--- config.mk ---
export PLATFORM = asap7
export DESIGN_NAME = ahb_lite_master
export DESIGN_NICKNAME = d
export VERILOG_FILES = /design/src/rtl/ahb_lite_pkg.sv /design/src/rtl/ahb_rsp_fifo.sv /design/src/rtl/ahb_lite_master.sv
export SDC_FILE = /design/constraint.sdc
export NUM_CORES = 1
export LEC_CHECK = 0
export BUFFER_PORTS_ARGS = -buffer_cell BUFx4_ASAP7_75t_R
export CORE_AREA = 0.8 0.8 19.2 19.4
export CORNER = BC
export CTS_CLUSTER_SIZE = 40
export DETAILED_ROUTE_END_ITERATION = 8
export DIE_AREA = 0 0 20 20.2
export PLACE_DENSITY = 0.75
export REMOVE_ABC_BUFFERS = 1
export SLEW_MARGIN = 10
export SYNTH_ARGS = -nofsm -noshare
export SYNTH_HDL_FRONTEND = slang
export SYNTH_SLANG_ARGS = --single-unit
--- constraint.sdc ---
# times in ps, capacitances in fF
create_clock -name HCLK -period 210 [get_ports HCLK]
set_input_delay 21 -clock HCLK [delete_from_list [all_inputs] [get_ports HCLK]]
set_output_delay 21 -clock HCLK [all_outputs]
set_load 1 [all_outputs]
--- src/rtl/ahb_lite_pkg.sv ---
`default_nettype none
// ============================================================================
//  Module      : ahb_lite_pkg
//  Description : Shared definitions for the AHB-Lite master: HTRANS encodings,
//                default bus widths and the command / response record types.
//  Revision    : 1.0  initial release
// ============================================================================
package ahb_lite_pkg;

  localparam int AHB_ADDR_W = 10;
  localparam int AHB_DATA_W = 32;

  localparam logic [1:0] HTRANS_IDLE   = 2'b00;
  localparam logic [1:0] HTRANS_BUSY   = 2'b01;
  localparam logic [1:0] HTRANS_NONSEQ = 2'b10;
  localparam logic [1:0] HTRANS_SEQ    = 2'b11;

  typedef struct packed {
    logic                  write;
    logic [AHB_ADDR_W-1:0] addr;
    logic [AHB_DATA_W-1:0] wdata;
  } ahb_cmd_t;

  typedef struct packed {
    logic [AHB_DATA_W-1:0] rdata;
    logic                  err;
    logic                  write;
  } ahb_rsp_t;

endpackage
`default_nettype wire

--- src/rtl/ahb_rsp_fifo.sv ---
`default_nettype none
// ============================================================================
//  Module      : ahb_rsp_fifo
//  Description : Synchronous FIFO holding packed response records.
//  Ports       : i_clk      clock
//                i_rst_n    synchronous active-low reset (empties the FIFO)
//                i_push     write i_wdata (ignored when full without a pop)
//                i_wdata    record to store
//                i_pop      consume head entry (ignored when empty)
//                o_rdata    head entry
//                o_valid    FIFO not empty
//                o_count    number of stored entries
//  Revision    : 1.0  initial release
// ============================================================================
module ahb_rsp_fifo #(
  parameter int WIDTH = 34,
  parameter int DEPTH = 4,
  parameter int CNT_W = $clog2(DEPTH + 1)
) (
  input  logic             i_clk,
  input  logic             i_rst_n,
  input  logic             i_push,
  input  logic [WIDTH-1:0] i_wdata,
  input  logic             i_pop,
  output logic [WIDTH-1:0] o_rdata,
  output logic             o_valid,
  output logic [CNT_W-1:0] o_count
);

  localparam int PTR_W = (DEPTH > 1) ? $clog2(DEPTH) : 1;

  logic [WIDTH-1:0] r_mem [DEPTH];
  logic [PTR_W-1:0] r_wr_ptr;
  logic [PTR_W-1:0] r_rd_ptr;
  logic [CNT_W-1:0] r_count;

  logic w_full;
  logic w_empty;
  logic w_push;
  logic w_pop;

  // Pointers wrap explicitly so DEPTH need not be a power of two.
  function automatic logic [PTR_W-1:0] ptr_inc(input logic [PTR_W-1:0] p);
    return (p == PTR_W'(DEPTH - 1)) ? '0 : p + 1'b1;
  endfunction

  assign w_full  = (r_count == CNT_W'(DEPTH));
  assign w_empty = (r_count == '0);
  assign w_pop   = i_pop && !w_empty;
  assign w_push  = i_push && (!w_full || w_pop);

  always_ff @(posedge i_clk) begin
    if (!i_rst_n) begin
      r_wr_ptr <= '0;
      r_rd_ptr <= '0;
      r_count  <= '0;
    end else begin
      if (w_push) r_wr_ptr <= ptr_inc(r_wr_ptr);
      if (w_pop)  r_rd_ptr <= ptr_inc(r_rd_ptr);
      case ({w_push, w_pop})
        2'b10:   r_count <= r_count + 1'b1;
        2'b01:   r_count <= r_count - 1'b1;
        default: r_count <= r_count;
      endcase
    end
  end

  // Storage carries no reset; only the pointers define validity.
  always_ff @(posedge i_clk) begin
    if (w_push) r_mem[r_wr_ptr] <= i_wdata;
  end

  assign o_rdata = r_mem[r_rd_ptr];
  assign o_valid = !w_empty;
  assign o_count = r_count;

endmodule
`default_nettype wire

--- src/rtl/ahb_lite_master.sv ---
`default_nettype none
// ============================================================================
//  Module      : ahb_lite_master
//  Description : AHB-Lite master turning a valid/ready stream of single-word
//                commands into pipelined NONSEQ address/data phases, with one
//                response per command returned through a response FIFO.
//  Option      : define AHB_LITE_MASTER_TIMEOUT_EN to add a wait-state
//                watchdog (parameter TIMEOUT_CYCLES, output rsp_timeout).
//  Ports       : HCLK / HRESETn       clock, synchronous active-low reset
//                cmd_*                command stream (valid/ready)
//                rsp_*                response stream (valid/ready)
//                busy                 address or data phase in flight
//                H*                   AHB-Lite master bus signals
//  Revision    : 1.0  initial release
// ============================================================================
module ahb_lite_master
  import ahb_lite_pkg::*;
#(
  parameter int ADDR_W         = AHB_ADDR_W,
  parameter int DATA_W         = AHB_DATA_W,
`ifdef AHB_LITE_MASTER_TIMEOUT_EN
  parameter int TIMEOUT_CYCLES = 16,
`endif
  parameter int RSP_DEPTH      = 4
) (
  input  logic              HCLK,
  input  logic              HRESETn,
  input  logic              cmd_valid,
  output logic              cmd_ready,
  input  logic              cmd_write,
  input  logic [ADDR_W-1:0] cmd_addr,
  input  logic [DATA_W-1:0] cmd_wdata,
  output logic              rsp_valid,
  input  logic              rsp_ready,
  output logic [DATA_W-1:0] rsp_rdata,
  output logic              rsp_err,
  output logic              rsp_write,
`ifdef AHB_LITE_MASTER_TIMEOUT_EN
  output logic              rsp_timeout,
`endif
  output logic              busy,
  output logic [ADDR_W-1:0] HADDR,
  output logic [DATA_W-1:0] HWDATA,
  output logic [1:0]        HTRANS,
  output logic              HWRITE,
  output logic              HSEL,
  input  logic [DATA_W-1:0] HRDATA,
  input  logic              HRESP,
  input  logic              HREADY
);

  localparam int CNT_W = $clog2(RSP_DEPTH + 1);
`ifdef AHB_LITE_MASTER_TIMEOUT_EN
  localparam int TO_BIT = 1;
`else
  localparam int TO_BIT = 0;
`endif
  // Record layout: {rdata, err, write [, timeout]}
  localparam int RSP_W = DATA_W + 2 + TO_BIT;

  // Address-phase slot
  logic              r_ap_vld;
  logic              r_ap_write;
  logic [ADDR_W-1:0] r_ap_addr;
  logic [DATA_W-1:0] r_ap_wdata;
  // Data-phase slot
  logic              r_dp_vld;
  logic              r_dp_write;
  logic [DATA_W-1:0] r_dp_wdata;

  logic [CNT_W-1:0]  w_fifo_count;
  logic [CNT_W:0]    w_inflight;
  logic              w_accept;
  logic              w_advance;
  logic              w_force;
  logic              w_push;
  logic [DATA_W-1:0] w_push_rdata;
  logic              w_push_err;
  logic [RSP_W-1:0]  w_push_data;
  logic [RSP_W-1:0]  w_head;

`ifdef AHB_LITE_MASTER_TIMEOUT_EN
  localparam int TO_W = $clog2(TIMEOUT_CYCLES + 1);
  logic [TO_W-1:0] r_wait_cnt;
  logic            r_flush;
  logic            w_expire;

  assign w_expire = r_dp_vld && !HREADY && (r_wait_cnt == TO_W'(TIMEOUT_CYCLES));
  // The FIFO takes one push per cycle, so a pending address phase is retired
  // on the cycle after the data phase (r_flush).
  assign w_force  = w_expire || r_flush;

  always_ff @(posedge HCLK) begin
    if (!HRESETn) begin
      r_wait_cnt <= '0;
      r_flush    <= 1'b0;
    end else begin
      r_flush <= w_expire && r_ap_vld;
      if (HREADY || w_force)
        r_wait_cnt <= '0;
      else if (r_dp_vld)
        r_wait_cnt <= r_wait_cnt + 1'b1;
    end
  end
`else
  assign w_force = 1'b0;
`endif

  // Count every in-flight transfer against the FIFO so each is guaranteed a
  // slot when it completes.
  assign w_inflight = (CNT_W+1)'(w_fifo_count) + (CNT_W+1)'(r_ap_vld)
                    + (CNT_W+1)'(r_dp_vld);
  assign cmd_ready  = HREADY && !w_force && (w_inflight < (CNT_W+1)'(RSP_DEPTH));
  assign w_accept   = cmd_valid && cmd_ready;
  assign w_advance  = HREADY || w_force;
  assign w_push     = w_advance && r_dp_vld;

  assign w_push_rdata = (r_dp_write || w_force) ? '0 : HRDATA;
  assign w_push_err   = (HRESP && HREADY) || w_force;
`ifdef AHB_LITE_MASTER_TIMEOUT_EN
  assign w_push_data  = {w_push_rdata, w_push_err, r_dp_write, w_force};
`else
  assign w_push_data  = {w_push_rdata, w_push_err, r_dp_write};
`endif

  always_ff @(posedge HCLK) begin
    if (!HRESETn) begin
      r_ap_vld   <= 1'b0;
      r_ap_write <= 1'b0;
      r_ap_addr  <= '0;
      r_ap_wdata <= '0;
      r_dp_vld   <= 1'b0;
      r_dp_write <= 1'b0;
      r_dp_wdata <= '0;
    end else if (w_advance) begin
      r_dp_vld   <= r_ap_vld;
      r_dp_write <= r_ap_write;
      // HWDATA only moves for a real write; it holds otherwise.
      if (r_ap_vld && r_ap_write) r_dp_wdata <= r_ap_wdata;
      r_ap_vld   <= w_accept;
      // HADDR/HWRITE hold their last value while idle.
      if (w_accept) begin
        r_ap_write <= cmd_write;
        r_ap_addr  <= cmd_addr;
        r_ap_wdata <= cmd_wdata;
      end
    end
  end

  ahb_rsp_fifo #(
    .WIDTH (RSP_W),
    .DEPTH (RSP_DEPTH),
    .CNT_W (CNT_W)
  ) u_rsp_fifo (
    .i_clk   (HCLK),
    .i_rst_n (HRESETn),
    .i_push  (w_push),
    .i_wdata (w_push_data),
    .i_pop   (rsp_valid && rsp_ready),
    .o_rdata (w_head),
    .o_valid (rsp_valid),
    .o_count (w_fifo_count)
  );

  // Response fields read as zero while the FIFO is empty.
  assign rsp_rdata = rsp_valid ? w_head[RSP_W-1 -: DATA_W] : '0;
  assign rsp_err   = rsp_valid && w_head[TO_BIT+1];
  assign rsp_write = rsp_valid && w_head[TO_BIT];
`ifdef AHB_LITE_MASTER_TIMEOUT_EN
  assign rsp_timeout = rsp_valid && w_head[0];
`endif

  assign busy   = r_ap_vld || r_dp_vld;
  assign HTRANS = r_ap_vld ? HTRANS_NONSEQ : HTRANS_IDLE;
  assign HSEL   = r_ap_vld;
  assign HADDR  = r_ap_addr;
  assign HWRITE = r_ap_write;
  assign HWDATA = r_dp_wdata;

endmodule
`default_nettype wire

# Yosys cells after proc, flatten, opt, wreduce, memory -nomap -nowiden
# Memory sizes are Yosys's and may differ from the RTL's. A register that Yosys moved wholly into a read port is not among the register bits.
# Cells that the tools add are included.
# totals
ff_bits	85
mem_bits_rw	136
in_bits	81
out_inout_bits	83
word_cells	51
n_memories	1
# memory_table
memory	depth	width	rd	rd_clocked_by_memory_dff	write_ports	line	source
u_rsp_fifo.r_mem	4	34	1	1	1	ahb_rsp_fifo.sv:32	logic [WIDTH-1:0] r_mem [DEPTH];
# op_classes
addsub	6
order_cmp	1
eq_ne	5
n_mux	10
reduce_logical	18
# op_table
operator	count
$mux W32	2
$logic_and A1 B1 Y1	10
$mux W2	5
$eq A2 B2 Y1 const B	3
$pmux W3 S2	1
$add A2 B1 Y2 const B	2
$add A3 B1 Y4	1
$add A4 B1 Y4	1
$lt A4 B3 Y1 const B	1
$reduce_and A2 Y1	2
$add A3 B1 Y3 const B	1
$eq A3 B3 Y1 const B	1
$logic_not A3 Y1	1
$sub A3 B1 Y3 const B	1
$eq A2 B1 Y1 const B	1
$logic_not A1 Y1	2
$logic_or A1 B1 Y1	2
$mux W1	2
$reduce_bool A2 Y1	1

# Depth between registers and ports, before layout
# Gate-level depths: netlist (run 1).
# depth
ltp_word	8
mapped_depth	7

# Modules after synthesis
# A second synthesis (run 1) with hierarchy kept.
# unflattened
cells_unflattened	1228
area_unflattened_um2	150.990
# modules_own_cells
mod	instances	cells_each	area_each_um2	seq_area_each_um2
ahb_rsp_fifo	1	799	98.721	42.282
ahb_lite_master	1	429	52.269	22.745

# Worst setup path before layout (run 1)
# Ideal clock, no wire load.
# synth_path
kind	reg2reg
start	reg u_rsp_fifo.r_count[1], in the netlist u_rsp_fifo.o_count[1]
end	mem u_rsp_fifo.r_mem[0][2]
setup_time_ps	15.2
arrival_time_ps	167.3
slack_ps	27.5
path_stages_with_launch	8
synth_period_minus_slack_ps	182.5
path_cell_list	DFFHQNx1 > BUFx6f > AND2x4 > AOI211x1 > BUFx3 > BUFx6f > AND4x1 > AOI21x1
# synth_between
elab_chain_len	8
word_cells_on_any_way	10
cone_classes	eq/ne: 1; mux: 2; reduce/logical: 7
# synth_lines
item	line	source
from (decl)	ahb_rsp_fifo.sv:35	logic [CNT_W-1:0] r_count;
from (signal assigned)	ahb_rsp_fifo.sv:61	2'b10: r_count <= r_count + 1'b1;
from (signal assigned)	ahb_rsp_fifo.sv:62	2'b01: r_count <= r_count - 1'b1;
from (signal assigned)	ahb_rsp_fifo.sv:63	default: r_count <= r_count;
$logic_not A3 Y1	ahb_rsp_fifo.sv:48	assign w_empty = (r_count == '0);
$logic_not A1 Y1	ahb_rsp_fifo.sv:49, ahb_rsp_fifo.sv:74	
$logic_and A1 B1 Y1	ahb_lite_master.sv:159	.i_pop (rsp_valid && rsp_ready),
$logic_and A1 B1 Y1	ahb_rsp_fifo.sv:49	assign w_pop = i_pop && !w_empty;
$logic_or A1 B1 Y1 *	ahb_rsp_fifo.sv:50	assign w_push = i_push && (!w_full || w_pop);
$logic_and A1 B1 Y1 *	ahb_rsp_fifo.sv:50	
$mux W1 *	ahb_rsp_fifo.sv:70	if (w_push) r_mem[r_wr_ptr] <= i_wdata;
$mux W1 (not written as such) *	ahb_rsp_fifo.sv:70	
to (decl)	ahb_rsp_fifo.sv:32	
# Every way passes the cells marked *; elsewhere a longest branch is shown, timed or not.

==> flow_summary.ini, run 1 <==
[detailed_routing]
drt_pre_antenna_iters = 4
vias = 12040
route.m3.wl_mm = 1.740
drt-vias-per-instance = 7.317
wirelength_m2_mm = 1.349
drt-total-wl_mm = 3.658
highest_layer = M5
wl_per_cell_um = 2.222
drt_iter0_drc = 285
ant_nets = 0
drc_errors = 0
wl_m4_um = 481

[run]
max-cap-violations = 0

[final_layout]
drive_gt1_frac = 0.4656
final_cell_mix = DFFHQNx1, BUFx2, NAND2x1, BUFx4, OA211x2
final_common_cell = DFFHQNx1
finalInstanceArea_um2 = 196.1
n_antenna_cell = 0
final_net_count = 1571
area_delta_synth_final_pct = 30.45
fillCellCount = 1497

[critical_path]
crit_chain = BUFx12f, BUFx12f, NAND2x1, OA211x2, OA21x2, BUFx4
cp.required_ps = 189
startpoint_type = flip-flop
crit_slowest_cell = DFFHQNx3
arrival_ps = 235
end_kind = output port
cp_max_fo = 20
max_stage_delay_ps = 49
path_class = reg2out
cp_common_cell = BUFx12f

[power_and_ir_drop]
cellLeakagePower_uw = 0.1411
max-vdd-ir-drop_mv = 7.065
power_density_mw_per_mm2 = 22480
p_total_uw = 4409

[sta]
drv_slew = 0
rsz0062_at_grt = yes
worst_slew_pin_slew_ps = 143.4
fmax_mhz = 3901
finalCritPeriodShare = 1.221
slew_headroom = 0.5520
hold_viol = 0
layout_setup_ws_ps = -46.31
finalSetupViolCount = 52
fin_crit_ps = 256.3
finClkSkew_ps = 4.924

[grt]
grt_remaining_overflow = 0
first_global_vias = 11070
grt.total_usage = 0.1024
grt_pass1_wl_mm = 5.538
grt_start_max_net_pins = 105

[die]
io_pins = 164
initial_utilization = 0.4459
core_um2 = 337.1
die-area_um2 = 404.0
die_w_um = 20
rows = 68
die-height_um = 20.20

[clocking]
root_buffer = BUFx4
clockBufferDepth = 3
cts_inserted_buffers = 26
cts_max_level = 1
path_clk_slew_ps = 13
cts_tree = built
cts_sinks = 223
insertion_delay_ps = 72

[synth]
synth-seq-cells = 223
synth.distinct_cells = 29
avgSynthCellArea_um2 = 0.1317
async_flop_share = 0
yosysWarnings = 1
netlist.area_leader.share = 0.4326
postSynthCellCount = 1141
synthTopCellsByArea = DFFHQNx1, OA211x2, NAND2x1
syn_area_um2 = 150.3
synth.largest_area_cell = DFFHQNx1
ys.flop_type = DFFHQNx1
seq_area_frac_synth = 0.4326

[place]
port_buffers = 162
place_congestion = 0.5330
dp_hpwl_mm = 2.007
placed_area_um2 = 166.5

[min_path]
min_path_type = in2reg

[status]
violations = setup timing
status = finished, violations left
[metrics by stage]
step | worst slack (ps) | utilization | TNS, ps | instances | hold slack, ps
2_1_floorplan | -333.2 | - | -57224 | 1019 | 20.46
3_3_place_gp | 19.32 | 0.4940 | 0 | 1360 | 34.63
3_5_place_dp | 17.14 | 0.4940 | 0 | 1360 | 34.86
4_1_cts | -46.05 | 0.5685 | -1488 | 1623 | 2.520
5_1_grt | -55.38 | 0.5817 | -2067 | 1646 | 2.938
6_report | -46.31 | 0.5817 | -1620 | 1646 | 5.680
[cell families after synthesis]
kind of cell	after synthesis	synth area share
AOI/OAI and AO/OA	330	0.2473
xor gates and xnor gates	4	0.004268
adders and majority gates	1	0.0008729
buffers and inverters	245	0.1004
DFF	223	0.4326
other	1	0.0002910
and+or+nand+nor	337	0.2143
[routing by layer]
layer	up-vias	track usage
M1	4695	-
M2	6431	0.2378
M3	826	0.2021
M4	91	0.04367
M5	0	0.01563
M6	0	0
M7	-	0
[state kept, by name, summed over array words and instances (netlist names), named ones only]
signal / flops
u_rsp_fifo.r_mem: 136
HWDATA: 32
r_ap_wdata: 32
HADDR: 10
u_rsp_fifo.o_count: 3
u_rsp_fifo.r_rd_ptr: 2
u_rsp_fifo.r_wr_ptr: 2
HSEL: 1
HWRITE: 1
r_dp_vld: 1
r_dp_write: 1
[worst paths after layout]
kind / start / endpoint / slack, ps / depth (start not counted)
max: flip-flop / rsp_rdata[25] / -46 / 6
min reg2reg: u_rsp_fifo.r_mem[3][31] / u_rsp_fifo.r_mem[3][31] / 35 / 1
max reg2reg: u_rsp_fifo.o_count[0] / r_ap_wdata[3] / -13 / 11
min: rsp_ready / u_rsp_fifo.o_count[2] / 6 / 5
[power breakdown]
group	internal, uW	switching, uW
Sequential	1880	144
Clock	928	607
Combinational	526	328
Total	3330	1080
[area by class of cell]
class / instances / area (um2) / area share
well taps: 136 / 3.966 / 0.02022
repair buffers: 443 / 43.11 / 0.2199
tie cells: 1 / 0.04374 / 0.0002231
multi-input cells: 672 / 70.71 / 0.3606
clock buffers: 46 / 7.611 / 0.03881
inverters: 123 / 5.395 / 0.02751
flip-flops and latches: 223 / 65.10 / 0.3320
clock inverters: 2 / 0.1458 / 0.0007436
[cells in the mapped netlist (2+ instances only)]
cell	number
AND2x2	5
BUFx6f	6
BUFx2	102
XNOR2x2	4
AND3x1	5
OA21x2	38
DFFHQNx1	223
AO21x1	36
AOI211x1	3
INVx1	123
AOI21x1	70
NAND2x1	181
BUFx3	8
AND5x1	33
BUFx4f	6
AND4x1	70
OR3x1	2
OAI21x1	34
OA211x2	147
OR4x1	34
NOR2x1	2
NAND3x1	2
[worst max-delay path, delay by kind of cell (launching register included)]
| family | cells | cell delay (ps) |
|---|---|---|
| AO/OA/AOI/OAI | 2 | 43 |
| buffers and inverters | 3 | 56 |
| flip-flops | 1 | 49 |
| AND/OR/NAND/NOR | 1 | 7 |
[repair_timing]
action	in CTS	in global routing
endpoints found under the setup margin	36	58
hold endpoints to repair	185	22
cloned	5	7
pin swaps	4	4
resized for setup	33	29
hold buffers	199	22
setup buffers	11	17
No activity file was read; power rests on OpenSTA's default activity.
==> inputs of run 2 (changes only) <==
--- a/config.mk
+++ b/config.mk
@@ -8,3 +8,3 @@
 export BUFFER_PORTS_ARGS = -buffer_cell BUFx4_ASAP7_75t_R
-export CORE_AREA = 0.8 0.8 19.2 19.4
+export CORE_AREA = 0.8 0.8 17 17.2
 export CORNER = BC
@@ -12,5 +12,4 @@
 export DETAILED_ROUTE_END_ITERATION = 8
-export DIE_AREA = 0 0 20 20.2
-export PLACE_DENSITY = 0.75
-export REMOVE_ABC_BUFFERS = 1
+export DIE_AREA = 0 0 17.8 18
+export PLACE_DENSITY = 0.9
 export SLEW_MARGIN = 10
--- a/constraint.sdc
+++ b/constraint.sdc
@@ -4,2 +4,2 @@
 set_output_delay 21 -clock HCLK [all_outputs]
-set_load 1 [all_outputs]
+set_load 5 [all_outputs]
==> run 2 against run 1 <==
The run still ends with setup timing unresolved; combinational power grew 6.9%; critical endpoint is now rsp_rdata[5]; register-to-register slack better by 2 ps; critical path type unchanged; sequential share of layout area up 0.77 points; clock-buffer cell count shrank 6.
==> flow_summary.ini, run 2 (same netlist as run 1, synthesis figures left out) <==
[status]
status = finished, violations left
violations = setup timing

[power_and_ir_drop]
combPwrFrac = 0.217
pwr-share-clk = 0.303
p_sw_frac = 0.2661
max-vdd-ir-drop_mv = 12.57
cellLeakagePower_uw = 0.1347
intPower_uw = 3094
power_density_mw_per_mm2 = 21990
power.net_switching_uw = 1122
seqPwrFrac = 0.480

[critical_path]
crit_slowest_cell = DFFHQNx3
path_class = reg2out
startpoint_type = flip-flop
max_stage_delay_ps = 59
crit_chain = BUFx10, NAND2x1, OA211x2, OA21x2, BUFx4
end_kind = output port
arrival_ps = 241
cp_max_fo = 30
cp.required_ps = 189

[clocking]
cts_sinks = 223
cts_inserted_buffers = 25
cts_tree = built
root_buffer = BUFx4
cts_max_level = 1
clockBufferDepth = 3
path_clk_slew_ps = 13
insertion_delay_ps = 72

[die]
io_pins = 164
initial_utilization = 0.5747
die_w_um = 17.80
die-area_um2 = 320.4
die-height_um = 18
rows = 60
core_um2 = 261.6

[final_layout]
finalInstanceArea_um2 = 191.7
largest_reg_flops = 136
final_common_cell = DFFHQNx1
final_cell_mix = DFFHQNx1, BUFx2, NAND2x1, BUFx4, OA211x2
post-route-util = 0.7328
final_net_count = 1560
stdcell_count = 1614
area_delta_synth_final_pct = 27.51
drive_gt1_frac = 0.4565
n_antenna_cell = 0
regMostFlops = u_rsp_fifo.r_mem

[detailed_routing]
wirelength_m2_mm = 1.187
wl_per_cell_um = 2.385
drt-vias-per-instance = 7.772
drt_pre_antenna_iters = 4
route.m3.wl_mm = 2.043
ant_nets = 0
drt-total-wl_mm = 3.850
vias = 12540
drt_iter0_drc = 228
drc_errors = 0
wl_m4_um = 504

[sta]
finClkSkew_ps = 5.373
fin_crit_ps = 261.6
fmax_mhz = 3823
whs_ps = 1.140
finalSetupViolCount = 47
rsz0062_at_grt = yes
finalCritPeriodShare = 1.245
layout_setup_ws_ps = -51.55
slew_headroom = 0.6346
hold_viol = 0
drv_slew = 0
worst_slew_pin_slew_ps = 116.9

[grt]
first_global_vias = 11500
grt_pass1_wl_mm = 5.727
grt.total_usage = 0.1330
grt_start_max_net_pins = 87
grt_remaining_overflow = 0

[place]
placed_area_um2 = 165.5
place_congestion = 0.5490
dp_hpwl_mm = 2.012
place_ws_ps = 17.11
dp.cells = 1345
port_buffers = 162

[run]
max-cap-violations = 0

[synth]
syn-num-nets = 1222

[min_path]
min_path_type = in2reg
==> run 2: power by group through the flow <==
stage	logic (uW)	clock network (uW)	registers, uW
2_1_floorplan	597	0	2060
3_3_place_gp	747	0	2070
3_5_place_dp	756	0	2070
4_1_cts	869	1260	2020
5_1_grt	944	1320	2030
6_report	913	1280	2020
==> run 2: area by class of cell <==
cell class	count	area, um2
Fill cell	1001	69.90
Sequential cell	223	65.10
Multi-Input combinational cell	672	70.48
Clock inverter	2	0.1458
Tap cell	120	3.499
Inverter	123	5.380
Timing Repair Buffer	433	41.10
Tie cell	1	0.04374
Clock buffer	40	5.919
==> run 2: stage by stage <==
stage          total power [uW]  TNS [ps]
6_report                   4215     -1668
5_1_grt                    4295     -1829
4_1_cts                    4155     -1464
3_5_place_dp               2828         0
3_3_place_gp               2815         0
2_1_floorplan              2653         0
==> run 2: what timing repair did <==
action                                  CTS  global route
setup buffers                             9            12
hold endpoints to repair                182            20
endpoints found under the setup margin   36            76
pin swaps                                 3             2
gates resized for setup                  42            41
cloned                                    2             9
hold buffers                            198            20
==> run 2: worst paths after layout <==
kind / start / to / slack, ps / depth (start not counted)
hold reg to reg: u_rsp_fifo.r_mem[3][24] / u_rsp_fifo.r_mem[3][24] / 35 / 1
setup reg to reg: u_rsp_fifo.o_count[0] / r_ap_wdata[7] / -12 / 11
setup / recovery: flip-flop / rsp_rdata[5] / -52 / 5
hold / removal: cmd_addr[1] / HADDR[1] / 1 / 4
==> run 2: critical path, delay by kind of cell, from the launching register on <==
kind / cells / cell delay, ps
and+or+nand+nor: 1 / 13
DFF: 1 / 59
AOI/OAI and AO/OA: 2 / 39
buffers and inverters: 2 / 48
==> run 2: per-layer routing <==
metal  vias up  share of wire  track usage
M3        1070           0.53       0.2956
M4         136           0.13      0.04122
M5           0          0.030      0.02872
M6           0              0            0
M1        4668              -            -
M7           -              0            0
M2        6670           0.31       0.2785
